**src/rtl/digit_serial_adder_pkg.sv**
```systemverilog
// Shared definitions for the digit-serial adder: operation modes, FSM encoding
// and the elaboration-time width check.
package gf_adder_pkg;

  localparam logic [1:0] MODE_ADD   = 2'b00;
  localparam logic [1:0] MODE_SUB   = 2'b01;
  localparam logic [1:0] MODE_GFADD = 2'b10;

  typedef enum logic [1:0] {
    ST_IDLE = 2'b00,
    ST_RUN  = 2'b01,
    ST_DONE = 2'b10
  } state_t;

  // True when the digit width is legal and evenly splits the operand.
  function automatic bit width_ok(input int data_width, input int digit_width);
    return (digit_width >= 1) && (digit_width <= data_width) &&
           ((data_width % digit_width) == 0);
  endfunction

endpackage

```
**src/rtl/digit_serial_adder_if.sv**
```systemverilog
// Request/response handshake bundle between operand producers, the adder and
// its result consumer.
interface digit_serial_adder_if #(
  parameter int DATA_WIDTH = 32
);
  logic                  in_valid;
  logic                  in_ready;
  logic [1:0]            in_mode;
  logic [DATA_WIDTH-1:0] in_sum_a;
  logic [DATA_WIDTH-1:0] in_sum_b;
  logic                  in_carry;
  logic                  out_valid;
  logic                  out_ready;
  logic [DATA_WIDTH-1:0] out_sum_result;
  logic                  out_carry;
  logic                  out_overflow;

  modport slave (
    input  in_valid, in_mode, in_sum_a, in_sum_b, in_carry, out_ready,
    output in_ready, out_valid, out_sum_result, out_carry, out_overflow
  );

  modport master (
    output in_valid, in_mode, in_sum_a, in_sum_b, in_carry, out_ready,
    input  in_ready, out_valid, out_sum_result, out_carry, out_overflow
  );
endinterface

```
**src/rtl/digit_serial_adder_digit.sv**
```systemverilog
// One digit slice: binary add with carry, or carry-free XOR in GF(2^m) mode.
module digit_adder #(
  parameter int DIGIT_WIDTH = 4
) (
  input  logic [DIGIT_WIDTH-1:0] a,
  input  logic [DIGIT_WIDTH-1:0] b,
  input  logic                   cin,
  input  logic                   gf_mode,
  output logic [DIGIT_WIDTH-1:0] sum,
  output logic                   cout
);
  logic [DIGIT_WIDTH:0] full;

  assign full = {1'b0, a} + {1'b0, b} + (DIGIT_WIDTH+1)'(cin);
  assign sum  = gf_mode ? (a ^ b) : full[DIGIT_WIDTH-1:0];
  assign cout = gf_mode ? 1'b0 : full[DIGIT_WIDTH];
endmodule

```
**src/rtl/digit_serial_adder.sv**
```systemverilog
// Multi-cycle adder: consumes one DIGIT_WIDTH slice per clock, LSD first,
// with valid/ready handshakes on request and result sides.
module digit_serial_adder
  import gf_adder_pkg::*;
#(
  parameter int DATA_WIDTH  = 32,
  parameter int DIGIT_WIDTH = 4
) (
  input logic               clk,
  input logic               reset,
  digit_serial_adder_if.slave bus
);
  localparam int N  = DATA_WIDTH / DIGIT_WIDTH;
  localparam int CW = (N > 1) ? $clog2(N) : 1;

  if (!width_ok(DATA_WIDTH, DIGIT_WIDTH)) begin : g_bad_width
    $fatal(1, "digit_serial_adder: DIGIT_WIDTH must divide DATA_WIDTH");
  end

  state_t                state, state_nx;
  logic                  accept, last, in_ready, out_valid;
  logic [DATA_WIDTH-1:0] a_sh, b_sh, res_sh, res_next;
  logic                  carry, gf, msb_a, msb_b;
  logic [CW-1:0]         cnt;
  logic [DATA_WIDTH-1:0] sum_q;
  logic                  carry_q, ovf_q;
  logic [DIGIT_WIDTH-1:0] dsum;
  logic                  dcout;

  digit_adder #(.DIGIT_WIDTH(DIGIT_WIDTH)) u_digit (
    .a       (a_sh[DIGIT_WIDTH-1:0]),
    .b       (b_sh[DIGIT_WIDTH-1:0]),
    .cin     (carry),
    .gf_mode (gf),
    .sum     (dsum),
    .cout    (dcout)
  );

  // New digit enters at the top; after N shifts the LSD has reached bit 0.
  assign res_next = (res_sh >> DIGIT_WIDTH) |
                    (DATA_WIDTH'(dsum) << (DATA_WIDTH - DIGIT_WIDTH));
  assign last     = (cnt == CW'(N - 1));

  always_ff @(posedge clk) begin
    if (reset) state <= ST_IDLE;
    else       state <= state_nx;
  end

  always_comb begin
    state_nx  = state;
    in_ready  = 1'b0;
    out_valid = 1'b0;
    accept    = 1'b0;
    case (state)
      ST_IDLE: begin
        in_ready = 1'b1;
        if (bus.in_valid) begin
          accept   = 1'b1;
          state_nx = ST_RUN;
        end
      end
      ST_RUN: begin
        if (last) state_nx = ST_DONE;
      end
      ST_DONE: begin
        out_valid = 1'b1;
        in_ready  = bus.out_ready;
        if (bus.out_ready) begin
          if (bus.in_valid) begin
            accept   = 1'b1;
            state_nx = ST_RUN;
          end else begin
            state_nx = ST_IDLE;
          end
        end
      end
      default: state_nx = ST_IDLE;
    endcase
  end

  always_ff @(posedge clk) begin
    if (reset) begin
      a_sh    <= '0;
      b_sh    <= '0;
      res_sh  <= '0;
      carry   <= 1'b0;
      gf      <= 1'b0;
      msb_a   <= 1'b0;
      msb_b   <= 1'b0;
      cnt     <= '0;
      sum_q   <= '0;
      carry_q <= 1'b0;
      ovf_q   <= 1'b0;
    end else if (accept) begin
      // Subtraction runs as A + ~B + 1 through the same adder.
      a_sh  <= bus.in_sum_a;
      b_sh  <= (bus.in_mode == MODE_SUB) ? ~bus.in_sum_b : bus.in_sum_b;
      gf    <= (bus.in_mode == MODE_GFADD);
      msb_a <= bus.in_sum_a[DATA_WIDTH-1];
      msb_b <= (bus.in_mode == MODE_SUB) ? ~bus.in_sum_b[DATA_WIDTH-1]
                                         : bus.in_sum_b[DATA_WIDTH-1];
      case (bus.in_mode)
        MODE_SUB:   carry <= 1'b1;
        MODE_GFADD: carry <= 1'b0;
        default:    carry <= bus.in_carry;
      endcase
      cnt <= '0;
    end else if (state == ST_RUN) begin
      a_sh   <= a_sh >> DIGIT_WIDTH;
      b_sh   <= b_sh >> DIGIT_WIDTH;
      res_sh <= res_next;
      carry  <= gf ? 1'b0 : dcout;
      cnt    <= cnt + CW'(1);
      if (last) begin
        sum_q   <= res_next;
        carry_q <= gf ? 1'b0 : dcout;
        ovf_q   <= ~gf & (msb_a == msb_b) & (res_next[DATA_WIDTH-1] != msb_a);
      end
    end
  end

  assign bus.in_ready       = in_ready;
  assign bus.out_valid      = out_valid;
  assign bus.out_sum_result = sum_q;
  assign bus.out_carry      = carry_q;
  assign bus.out_overflow   = ovf_q;
endmodule
```
**src/flat_wrapper.sv**
```systemverilog
// flat-port wrapper written by rule: the top's interface ports become plain ports
module digit_serial_adder_flat import gf_adder_pkg::*;
#(
  parameter int DATA_WIDTH  = 32,
  parameter int DIGIT_WIDTH = 4
)
  (clk, reset, bus_in_valid, bus_in_mode, bus_in_sum_a, bus_in_sum_b, bus_in_carry, bus_out_ready, bus_in_ready, bus_out_valid, bus_out_sum_result, bus_out_carry, bus_out_overflow);
  digit_serial_adder_if #(.DATA_WIDTH(DATA_WIDTH)) bus_i ();
  input logic clk;
  input logic reset;
  input wire logic [$bits(bus_i.in_valid)-1:0] bus_in_valid;
  input wire logic [$bits(bus_i.in_mode)-1:0] bus_in_mode;
  input wire logic [$bits(bus_i.in_sum_a)-1:0] bus_in_sum_a;
  input wire logic [$bits(bus_i.in_sum_b)-1:0] bus_in_sum_b;
  input wire logic [$bits(bus_i.in_carry)-1:0] bus_in_carry;
  input wire logic [$bits(bus_i.out_ready)-1:0] bus_out_ready;
  output wire logic [$bits(bus_i.in_ready)-1:0] bus_in_ready;
  output wire logic [$bits(bus_i.out_valid)-1:0] bus_out_valid;
  output wire logic [$bits(bus_i.out_sum_result)-1:0] bus_out_sum_result;
  output wire logic [$bits(bus_i.out_carry)-1:0] bus_out_carry;
  output wire logic [$bits(bus_i.out_overflow)-1:0] bus_out_overflow;
  assign bus_i.in_valid = bus_in_valid;
  assign bus_i.in_mode = bus_in_mode;
  assign bus_i.in_sum_a = bus_in_sum_a;
  assign bus_i.in_sum_b = bus_in_sum_b;
  assign bus_i.in_carry = bus_in_carry;
  assign bus_i.out_ready = bus_out_ready;
  assign bus_in_ready = bus_i.in_ready;
  assign bus_out_valid = bus_i.out_valid;
  assign bus_out_sum_result = bus_i.out_sum_result;
  assign bus_out_carry = bus_i.out_carry;
  assign bus_out_overflow = bus_i.out_overflow;
  digit_serial_adder #(.DATA_WIDTH(DATA_WIDTH), .DIGIT_WIDTH(DIGIT_WIDTH)) u_core (.clk(clk), .reset(reset), .bus(bus_i));
endmodule
```
**config.mk**
```make
export PLATFORM = asap7
export DESIGN_NAME = digit_serial_adder_flat
export DESIGN_NICKNAME = d
export VERILOG_FILES = /design/src/rtl/digit_serial_adder_pkg.sv /design/src/rtl/digit_serial_adder_if.sv /design/src/rtl/digit_serial_adder_digit.sv /design/src/rtl/digit_serial_adder.sv /design/src/flat_wrapper.sv
export SDC_FILE = /design/constraint.sdc
export NUM_CORES = 1
export LEC_CHECK = 0
export BUFFER_PORTS_ARGS = -buffer_cell BUFx2_ASAP7_75t_R
export CAP_MARGIN = 30
export CORE_UTILIZATION = 35
export CORNER = TC
export DETAILED_ROUTE_END_ITERATION = 10
export SLEW_MARGIN = 20
export SYNTH_ARGS = -nofsm -noshare
export SYNTH_HDL_FRONTEND = slang
export SYNTH_SLANG_ARGS = --single-unit
```
**constraint.sdc**
```tcl
# times in ps, capacitances in fF
create_clock -name clk -period 260 [get_ports clk]
set_input_delay 52 -clock clk [delete_from_list [all_inputs] [get_ports clk]]
set_output_delay 52 -clock clk [all_outputs]
set_load 2 [all_outputs]
```
* Yosys cells after proc, flatten, opt, wreduce, memory -nomap -nowiden
Cells that the tools add are included.
** Word-level totals
- Bits in registers :: 139
- Latch bits :: 0
- RAM bits :: 0
- ROM bits :: 0
- Output and inout bits :: 36
- Logic and storage cells :: 60
- Memories :: 0
** Cells by class
- Add/sub/neg operators :: 3
- Multipliers :: 0
- Divide/modulo/power cells :: 0
- $lt $le $gt $ge :: 0
- Equality and inequality tests :: 10
- Shift operators :: 0
- Multiplexer cells :: 21
- Bitwise logic cells :: 8
- Reductions and logical operators :: 6
** Operator list (number)
- two-way mux 32 bit :: 5
- inverter 32 bit :: 1
- bitwise OR 28 x 32 -> 32 bit :: 1
- two-way mux 1 bit :: 8
- two-way mux 2 bit :: 3
- one-hot mux 1 bit (2 select lines) :: 3
- one-hot mux 2 bit (3 select lines) :: 1
- AND reduction 3 bit :: 2
- adder 4 x 4 -> 5 bit :: 1
- adder 5 x 1 -> 5 bit :: 1
- == test 2 x 1 -> 1 bit (second input constant) :: 2
- == test 2 bit (second input constant) :: 2
- two-way mux 4 bit :: 1
- inequality test 2 bit (second input constant) :: 2
- XOR 4 bit :: 1
- adder 3 x 1 -> 3 bit (second input constant) :: 1
- == test 3 bit (second input constant) :: 1
- inverter 1 bit :: 3
- AND 1 bit :: 2
- zero test 2 bit :: 1
- inequality test 2 x 1 -> 1 bit (second input constant) :: 1
- AND reduction 2 bit :: 1
- nonzero test 2 bit :: 1
- OR reduction 2 bit :: 1
- 2 further kinds :: 2

* Depth between registers and ports, before layout
Gate-level depths: netlist of run 1.
- Depth in word-level cells :: 6
- Gate-level depth with buffers :: 8
- Gate-level depth less buffers :: 5

* By module
A second synthesis of run 1 with hierarchy kept.
** Unflattened totals
- Cell total of the unflattened synthesis :: 774
- Area, all modules :: 97.744 µm²
** Modules (own cells, without submodules)
- digit_serial_adder :: instances 1, cells each 742, area each 94.099 µm², sequential area each 39.366 µm²
- digit_adder :: instances 1, cells each 32, area each 3.645 µm², sequential area each 0.000 µm²

* Worst setup path after synthesis of run 1
Ideal clock, no wire load.
- Kind :: register to register
- From :: register u_core.state[0]
- To :: register u_core.b_sh[31]
- Arrival time :: 239.0 ps
- Data required time :: 238.7 ps
- Slack :: -0.3 ps
- Stages on the path, launching flop included :: 8
- Buffers on the path :: 3
- Cell sequence :: DFFHQNx1 -> OA211x2 -> BUFx6f -> AO21x1 -> BUFx6f -> OR2x2 -> BUFx6f -> OAI21x1
** Between the ends
- Longest elaborated chain between the ends :: 3
- Elaborated cells between the ends (all ways) :: 6
** RTL lines
- start: declaration :: line digit_serial_adder.sv:20 : state_t state, state_nx;
- start signal: assignment :: line digit_serial_adder.sv:46 : else state <= state_nx;
- == test 2 bit or zero test 2 bit (tied branches) :: line digit_serial_adder.sv:54 : case (state)
- one-hot mux 1 bit (2 select lines) :: line digit_serial_adder.sv:54
- two-way mux 32 bit or nonzero test 2 bit (tied branches)
- end signal: assignment :: line digit_serial_adder.sv:97 : b_sh <= (bus.in_mode == MODE_SUB) ? ~bus.in_sum_b : bus.in_sum_b;
- end signal: assignment :: line digit_serial_adder.sv:110 : b_sh <= b_sh >> DIGIT_WIDTH;
- end: declaration :: line digit_serial_adder.sv:22 : logic [DATA_WIDTH-1:0] a_sh, b_sh, res_sh, res_next;
Several ways; a longest one is shown, not always the timed one.
A chain may end at the register's enable or synchronous reset.

* Worst setup path in the final report of run 1
- From :: register u_core.state[1]
- To :: output port bus_out_valid
** Between the ends
- Longest elaborated chain between the ends :: 2
** RTL lines
- == test 2 bit :: line digit_serial_adder.sv:54
- two-way mux 1 bit :: line digit_serial_adder.sv:54
- end: declaration :: line flat_wrapper.sv:18 : output wire logic [$bits(bus_i.out_valid)-1:0] bus_out_valid;
No other way between the ends.

==> results of run 1 <==
## cell usage in the layout, fill, tap and decap left out, types with 2 or more instances in the layout
cell	netlist	layout
NOR2x1	47	47
INVx2	0	2
OR3x1	13	13
AND2x2	13	12
AND3x1	5	5
BUFx2	46	113
BUFx10	0	22
BUFx24	0	2
OA211x2	74	74
AOI21x1	6	6
OR4x1	2	2
BUFx4	0	2
OR2x2	4	4
OAI22x1	15	15
AO21x1	18	17
MAJx2	2	2
INVx1	83	81
DFFHQNx1	135	135
OA21x2	49	49
INVx3	0	3
BUFx4f	0	3
OAI21x1	2	2
AO32x1	28	28
NAND2x1	88	87
XOR2x2	13	13
BUFx6f	7	13
XNOR2x2	28	28
OA22x2	8	8
AND4x1	2	2
BUFx3	4	23
## layer usage
metal  track usage  vias to the layer above  part of all wire
M2           0.167                     3359              0.45
M3           0.113                      274              0.44
M1               -                     2585                 -
M4          0.0230                       57             0.076
M7               0                        -                 0
M5          0.0187                        0             0.029
M6               0                        0                 0
## cell families after synthesis
logic type | after synthesis | share of synthesized area
compound gates | 205 | 0.252
xor+xnor | 41 | 0.0698
fa+ha+maj | 2 | 0.00279
buf+inv | 141 | 0.0915
flops | 135 | 0.418
simple gates | 176 | 0.166
## path summary, 6_finish.rpt
| kind | from | end | slack [ps] | cells past startpoint |
|---|---|---|---|---|
| setup / recovery | u_core.state[1]$_SDFFE_PP0P_ | bus_out_valid | 0.03 | 3 |
| hold / removal | bus_in_sum_a[28] | u_core.a_sh[28]$_SDFFE_PP0P_ | 8 | 3 |
| setup reg to reg | u_core.state[1]$_SDFFE_PP0P_ | u_core.bus.out_sum_result[31]$_SDFFE_PP0P_ | 4 | 7 |
| hold reg to reg | u_core.b_sh[31]$_SDFFE_PP0P_ | u_core.b_sh[31]$_SDFFE_PP0P_ | 54 | 1 |
## power by group
part	internal (mW)	switching [mW]
sequential	0.670	0.0311
clock	0.438	0.249
combinational	0.138	0.119
## per-stage QoR
stage               worst slack [ps]  hold slack [ps]  setup TNS (ps)  power (mW)  instance area, µm²
floorplan                       1.88             52.1               0       0.931                94.2
global placement                12.2             53.8               0       0.974                 104
detailed placement              8.43             53.9               0       0.973                 104
CTS                            0.467             6.67               0        1.65                 111
global route                   -9.61             2.38           -30.5        1.69                 111
finish                        0.0329             8.12               0        1.64                 111
## state kept, by name (all words and copies together) (netlist names), 2 cells and up
| register | cells |
|---|---|
| u_core.res_sh | 28 |
| u_core.b_sh | 32 |
| u_core.cnt | 3 |
| u_core.bus.out_sum_result | 32 |
| u_core.state | 2 |
| u_core.a_sh | 32 |
## tightest hold or removal path, cell delays in order
cell    delay [ps]
BUFx2           15
BUFx2           17
AO32x1          21
## timing repair
item | 4_1_cts | 5_1_grt
pin swaps | 0 | 1
gates resized for setup | 3 | 10
hold buffers | 6 | 0
hold endpoints to repair | 6 | 0
gates cloned | 0 | 1
setup buffers | 3 | 0
setup endpoints to repair | 1 | 41
## layout make-up
class                      instances  area share
inverter                          83      0.0329
tap                              120      0.0315
sequential                       135       0.354
timing repair buffer             150       0.113
multi-input combinational        424       0.417
clock buffer                      28      0.0495
clock inverter                     3     0.00197
==> reports/results.ini, run 1 <==
[placed_design]
portBuffers=106
dp_hpwl_um=1250
gp_congestion=0.504
dp.cells=902

[grt]
grt_overflow=0
grt_usage=0.0650
grt_max_degree=76
grt_pass1_wl_um=2890
grt_pass1_vias=5779

[drt]
first_pass_iters=4
routed_wl_um=1820
wl_m2_um=820
routedWlPerCell_um=1.93
drt_iter0_markers=158
wl_m4_um=139
drc=0
vias=6275
wl_m3_um=810
ant_nets=0
viasPerCell=6.65

[synthesis]
ys.warnings.count=1
syn_inst=700
synth_top_area_share=0.418
ys.flop_type=DFFHQNx1
synth.area.top_cells=DFFHQNx1 42%, OA211x2 9.2%, NAND2x1 8.2%
ys_top_cells_by_count=135 x DFFHQNx1, 88 x NAND2x1, 83 x INVx1
synthesis.area_um2=94.2
synth_area_leader_cell=DFFHQNx1
syn_avg_cell_area_um2=0.135
ys_types=31
synth_nets=771
yosysMostFrequentCell=DFFHQNx1
seq_area_frac_synth=0.418
ys_ff_latch=135
synthArstFlopShare=0

[finish]
utilization=0.420
seq_area_um2=39.4
diodes=0
fill_cells=1313
stdcell_count=943
multi_input_area_um2=46.4
drive_gt1_frac=0.461
final_nets=882
syn2layout_area_growth_pct=18.1

[floorplanning]
core_area_um2=265
start_util=0.355
rows=60
io_pins=107
chipWidth_um=18.4
die_h_um=18.4
die-area_um2=339

[worst_setup_path]
cpPeakStageDelay_ps=69
cp_max_fo=5
endpoint_kind=output pin
crit_family=flip-flops
arrival_ps=208
crit_required_ps=208
critical_path_buf_inv_count=2
critPathLaunchType=flop
crit_chain=INVx2, AND2x4, BUFx6f
path_class=reg2out
slowest_stage=DFFHQNx1

[timing]
final-hold-violation-count=0
rsz0062_at_grt=yes
setup_violations=0
worst_clock_skew_ps=5.35
period_share=1.00
min_period_ps=260
finalMaxSlewViolations=0
worst_pin_slew_ps=123
max_freq_mhz=3850
max_slew_margin=0.616

[clock_network]
clock-root-buffer=BUFx4
clock_sinks=135
clk_pin_slew_worst_paths_ps=16
clk_latency_ps=83
htree_levels=4
cts_inserted_buffers=17
cts_tree=done
clk_path_buf_depth=2

[run_status]
outcome=finished, final reports clean

[flow_run]
cap_violations=0

[pwr]
ir_drop_mv=6.62
powerDensity_nw_per_um2=14800
p_leak_nw=102

[min_path]
hp-class=in2reg

(Power assumes the default switching activity.)
==> inputs of run 2 (changes only) <==
--- a/config.mk
+++ b/config.mk
@@ -7,9 +7,13 @@
 export LEC_CHECK = 0
 export BUFFER_PORTS_ARGS = -buffer_cell BUFx2_ASAP7_75t_R
 export CAP_MARGIN = 30
-export CORE_UTILIZATION = 35
+export CELL_PAD_IN_SITES_DETAIL_PLACEMENT = 2
+export CELL_PAD_IN_SITES_GLOBAL_PLACEMENT = 2
+export CORE_UTILIZATION = 34
 export CORNER = TC
 export DETAILED_ROUTE_END_ITERATION = 10
+export GPL_TIMING_DRIVEN = 0
+export PLACE_DENSITY_LB_ADDON = 0.1
 export SLEW_MARGIN = 20
 export SYNTH_ARGS = -nofsm -noshare
 export SYNTH_HDL_FRONTEND = slang
==> run 2 against run 1 <==
  * Die area is 2.6% higher
  * Clock skew is 0.48 ps higher
  * The flow now finishes with violations (setup timing)
  * Largest power group is now the clock network
  * Wire length is 25% higher
  * Setup slack worse by 1.1 ps
  * Cell count is 3.5% higher
  * Sequential share of layout area is 0.96 points lower
  * Global-route usage is 1.5 points higher
  * Sequential cell count stayed put
  * Critical path type unchanged
  * Critical path depth stayed put
  * First-iteration DRC count is 28% lower
  * Power is 5.4% higher
  * Clock power is 9.3% higher
==> reports/results.ini, run 2 (synthesis results as in run 1) <==
[drt]
routedWlPerCell_um=2.34
ant_nets=0
first_pass_iters=4
routed_wl_um=2280
drc=0
vias=6610
viasPerCell=6.77
drt_iter0_markers=114

[worst_setup_path]
cp_max_fo=4
r2r-end=u_core.bus.out_sum_result[31]$_SDFFE_PP0P_
regToRegSetupSlack_ps=2
slowest_stage=DFFHQNx1
rr_startpoint=u_core.a_sh[3]$_SDFFE_PP0P_
crit_chain=BUFx6f, OA21x2, BUFx6f
path_class=reg2out
r2r_cells=5
arrival_ps=209
endpoint_kind=output pin
cpPeakStageDelay_ps=53
worst_path_most_repeated_cell=BUFx6f
critPathLaunchType=flop
endpoint=bus_in_ready
crit_required_ps=208
startpoint=u_core.state[1]$_SDFFE_PP0P_

[grt]
grtUsagem2=0.172
grt-busiest-layer=M2
grtUsagem4=0.0219
grt_pass1_vias=6864
grt_overflow=0
grt_pass1_wl_um=3480
grt_usage=0.0796
grt_max_degree=17
use_m3=0.171

[clock_network]
clk_pin_slew_worst_paths_ps=17
clk_path_buf_depth=2
clock_sinks=135
cts_inserted_buffers=17
htree_levels=4
clk_latency_ps=84
cts_tree=done
clock-root-buffer=BUFx4

[finish]
final_common_cell=BUFx2
final_cell_mix=148 x BUFx2, 134 x DFFHQNx1, 87 x NAND2x1, 81 x INVx1, 74 x OA211x2
final_nets=912
diodes=0
design_area_um2=114
drive_gt1_frac=0.480
stdcell_count=976
syn2layout_area_growth_pct=21.5

[timing]
max_freq_mhz=3830
min_period_ps=261
final-hold-violation-count=0
worst_clock_skew_ps=5.83
setup_slack_ps=-1.07
period_share=1.00
setup_tns_ps=-1.07
worst_pin_slew_ps=85.8
finalMaxSlewViolations=0
fin_hold_ws_ps=7.64
rsz0062_at_grt=yes
setup_violations=1
max_slew_margin=0.732

[placed_design]
gp_congestion=0.531
portBuffers=105
placement.cell_area_um2=105
dp_hpwl_um=1720
dp.cells=927

[floorplanning]
chipWidth_um=18.6
start_util=0.345
io_pins=107
die-area_um2=347
die_h_um=18.6
core_area_um2=273
rows=61

[pwr]
pwr-share-clk=0.434
pwr-share-seq=0.404
powerDensity_nw_per_um2=15100
p_int_mw=1.31
netSwitchingPower_mw=0.426
p_total_mw=1.73
ir_drop_mv=5.56
swShare=0.246
p_comb_frac=0.162
p_leak_nw=106

[run_status]
outcome=finished with violations
violations=setup timing

[min_path]
whs_path_depth=3
hp-class=in2reg

[flow_run]
cap_violations=0

-- run 2: cell types whose count changed in the layout (fill, tap and decap cells not counted), moves of 4 or more --
| cell | before | now |
|---|---|---|
| BUFx6f | 13 | 4 |
| BUFx2 | 113 | 148 |
| BUFx12f | 0 | 5 |
| BUFx4f | 3 | 9 |
| BUFx10 | 22 | 18 |
| BUFx3 | 23 | 19 |
-- run 2: timing repair --
| item | in CTS | in global routing |
|---|---|---|
| gates resized for setup | 12 | 22 |
| hold endpoints to repair | 5 | 0 |
| pin swaps | 0 | 4 |
| gates cloned | 0 | 2 |
| hold buffers | 5 | 0 |
| endpoints found under the setup margin | 108 | 114 |
| setup buffers | 8 | 4 |
-- run 2: per-stage QoR --
step | util | setup slack (ps)
global route | 0.419 | -8.06
CTS | 0.413 | -7.45
floorplan | - | 1.88
global placement | 0.386 | -27.4
finish | 0.419 | -1.07
detailed placement | 0.386 | -28.5
-- run 2: final cells by class --
type / count / area, µm²
Fill cell: 1644 / 159
Inverter: 83 / 3.69
Clock buffer: 28 / 5.98
Timing Repair Buffer: 124 / 9.56
Multi-Input combinational cell: 424 / 46.4
Clock inverter: 4 / 0.408
Sequential cell: 135 / 39.4
Tap cell: 122 / 3.56
Buffer: 56 / 5.38
-- run 2: worst max-delay path, delay by kind of cell, from the launching register on --
| family | cells | cell delay (ps) |
|---|---|---|
| AOI/OAI and AO/OA | 1 | 28 |
| DFF | 1 | 53 |
| buffers and inverters | 2 | 43 |
-- run 2: power groups by stage --
| stage | registers, mW | logic, mW | clock network, mW |
|---|---|---|---|
| 5_1_grt | 0.702 | 0.294 | 0.779 |
| 2_1_floorplan | 0.717 | 0.214 | 0 |
| 4_1_cts | 0.702 | 0.270 | 0.760 |
| 3_5_place_dp | 0.721 | 0.265 | 0 |
| 6_report | 0.701 | 0.281 | 0.751 |
| 3_3_place_gp | 0.721 | 0.261 | 0 |
-- run 2: how the worst min path moves through the flow --
stage | startpoint | endpoint | slack (ps)
6_report | bus_in_sum_a[28] | u_core.a_sh[28]$_SDFFE_PP0P_ | 8
5_1_grt | bus_in_sum_a[28] | u_core.a_sh[28]$_SDFFE_PP0P_ | 3
4_1_cts | bus_in_sum_a[15] | u_core.a_sh[15]$_SDFFE_PP0P_ | 5
3_5_place_dp | u_core.b_sh[5]$_SDFFE_PP0P_ | u_core.b_sh[5]$_SDFFE_PP0P_ | 54
3_3_place_gp | u_core.b_sh[5]$_SDFFE_PP0P_ | u_core.b_sh[5]$_SDFFE_PP0P_ | 54
2_1_floorplan | u_core.b_sh[31]$_SDFFE_PP0P_ | u_core.b_sh[31]$_SDFFE_PP0P_ | 52
-- run 2: metal layers --
| layer | part of all wire | wire length (µm) |
|---|---|---|
| M7 | 0 | 0 |
| M5 | 0.030 | 69 |
| M4 | 0.045 | 103 |
| M3 | 0.50 | 1140 |
| M6 | 0 | 0 |
| M2 | 0.42 | 965 |
==> inputs of run 3 (changes only) <==
--- a/config.mk
+++ b/config.mk
@@ -9,7 +9,8 @@
 export CAP_MARGIN = 30
 export CELL_PAD_IN_SITES_DETAIL_PLACEMENT = 2
 export CELL_PAD_IN_SITES_GLOBAL_PLACEMENT = 2
-export CORE_UTILIZATION = 34
+export CORE_ASPECT_RATIO = 1.4
+export CORE_UTILIZATION = 40
 export CORNER = TC
 export DETAILED_ROUTE_END_ITERATION = 10
 export GPL_TIMING_DRIVEN = 0
==> constraint.sdc (replaced) <==
# times in ps, capacitances in fF
create_clock -name clk -period 310 [get_ports clk]
set_input_delay 62 -clock clk [delete_from_list [all_inputs] [get_ports clk]]
set_output_delay 62 -clock clk [all_outputs]
set_load 2 [all_outputs]
==> run 3 against run 2 <==
  * Die area shrank 13%
  * Critical path type is now reg2reg
  * Clock power down 17%
  * Utilization up 6.9 points
  * Worst hold slack better by 1.5 ps
  * Register-to-register slack improved by 13 ps
  * The flow now finishes without violations
  * Wire length shrank 2.9%
  * Global-route usage is 1.1 points higher
  * Sequential power fell by 16%
==> reports/results.ini, run 3 (synthesis results as in run 1) <==
[worst_setup_path]
regToRegSetupSlack_ps=15
crit_family=buffers and inverters
crit_chain=INVx1, AND2x2, BUFx2, BUFx2, OA211x2
cpPeakStageDelay_ps=73
arrival_ps=364
critPathLaunchType=flop
rr_startpoint=u_core.state[0]$_SDFFE_PP0P_
endpoint_kind=flop
critical_path_buf_inv_count=3
r2r-end=u_core.res_sh[24]$_SDFFE_PP0P_
worst_path_most_repeated_cell=BUFx2
crit_required_ps=379
path_class=reg2reg
r2r_cells=5
cp_max_fo=10
slowest_stage=DFFHQNx1

[floorplanning]
core_area_um2=230
rows=66
io_pins=107
chipWidth_um=15.0
die_h_um=20.2
die-area_um2=302
start_util=0.409

[timing]
rsz0062_at_grt=no
fin_hold_ws_ps=9.16
max_freq_mhz=3390
min_period_ps=295
worst_pin_slew_ps=80.4
finalMaxSlewViolations=0
final-hold-violation-count=0
period_share=0.952
setup_slack_ps=15.0
setup_violations=0
setup_tns_ps=0
worst_clock_skew_ps=5.91
max_slew_margin=0.749

[drt]
routed_wl_um=2210
routedWlPerCell_um=2.28
ant_nets=0
viasPerCell=6.69
vias=6503
drt_iter0_markers=145
drc=0
first_pass_iters=3

[placed_design]
dp.cells=937
dp_hpwl_um=1700
portBuffers=105
gp_congestion=0.542
dp_slack_ps=13.5
placement.cell_area_um2=106

[finish]
diodes=0
design_area_um2=112
stdcell_count=972
final_nets=898
syn2layout_area_growth_pct=19.1
seq_area_um2=39.4
final_cell_mix=155 x BUFx2, 135 x DFFHQNx1, 88 x NAND2x1, 83 x INVx1, 74 x OA211x2
drive_gt1_frac=0.465
final_common_cell=BUFx2
utilization=0.488
fill_cells=1491
multi_input_area_um2=46.2

[clock_network]
cts_tree=done
clk_pin_slew_worst_paths_ps=15
cts_inserted_buffers=17
clock_sinks=135
clock-root-buffer=BUFx4
htree_levels=4
clk_latency_ps=85
clk_path_buf_depth=2

[min_path]
whs_path_depth=2
holdPathEnd=u_core.a_sh[31]$_SDFFE_PP0P_
hp-start=bus_in_sum_a[31]
hp-class=in2reg

[pwr]
p_leak_nw=102
powerDensity_nw_per_um2=12800
ir_drop_mv=3.52
p_total_mw=1.43

[grt]
grt_max_degree=17
grt_pass1_wl_um=3480
grt_pass1_vias=6875
grt_overflow=0
grt_usage=0.0908

[run_status]
outcome=finished, final reports clean

[flow_run]
cap_violations=0

## run 3: cell types whose count changed in the layout (fill, tap and decap cells not counted), sizes merged
cell | previous run | this run
INV | 87 | 89
BUF | 208 | 192
## run 3: worst max-delay path by stage
stage / from / endpoint / cells past startpoint
floorplan: u_core.state[0]$_SDFFE_PP0P_ / u_core.b_sh[31]$_SDFFE_PP0P_ / 7
global placement: u_core.state[0]$_SDFFE_PP0P_ / u_core.res_sh[25]$_SDFFE_PP0P_ / 5
CTS: u_core.state[0]$_SDFFE_PP0P_ / u_core.res_sh[24]$_SDFFE_PP0P_ / 5
detailed placement: u_core.state[0]$_SDFFE_PP0P_ / u_core.res_sh[24]$_SDFFE_PP0P_ / 5
global route: u_core.state[0]$_SDFFE_PP0P_ / u_core.res_sh[24]$_SDFFE_PP0P_ / 5
finish: u_core.state[0]$_SDFFE_PP0P_ / u_core.res_sh[24]$_SDFFE_PP0P_ / 5
## run 3: power by group
group	total (mW)	switching, mW	internal (mW)
clock network	0.623	0.220	0.403
logic	0.222	0.106	0.116
registers	0.589	0.0275	0.561
## run 3: routing by layer
metal	up-vias	routed length [µm]	track usage
M7	-	0	0
M6	0	0	0
M5	0	79	0.0272
M4	70	103	0.0267
M3	221	1230	0.213
M2	3593	805	0.169
M1	2619	-	-
## run 3: final cells by class
class	count	share of cell area
plain buffers	58	0.0445
clock buffers	26	0.0520
clock inverters	6	0.00416
inverters	83	0.0324
multi-input cells	424	0.412
flip-flops and latches	135	0.351
well taps	132	0.0343
repair buffers	108	0.0702
## run 3: what timing repair did
item,CTS,global route
endpoints found under the setup margin,0,0
hold buffers,2,1
endpoints found under the hold margin,2,1
resized for setup,0,0
setup buffers,0,0
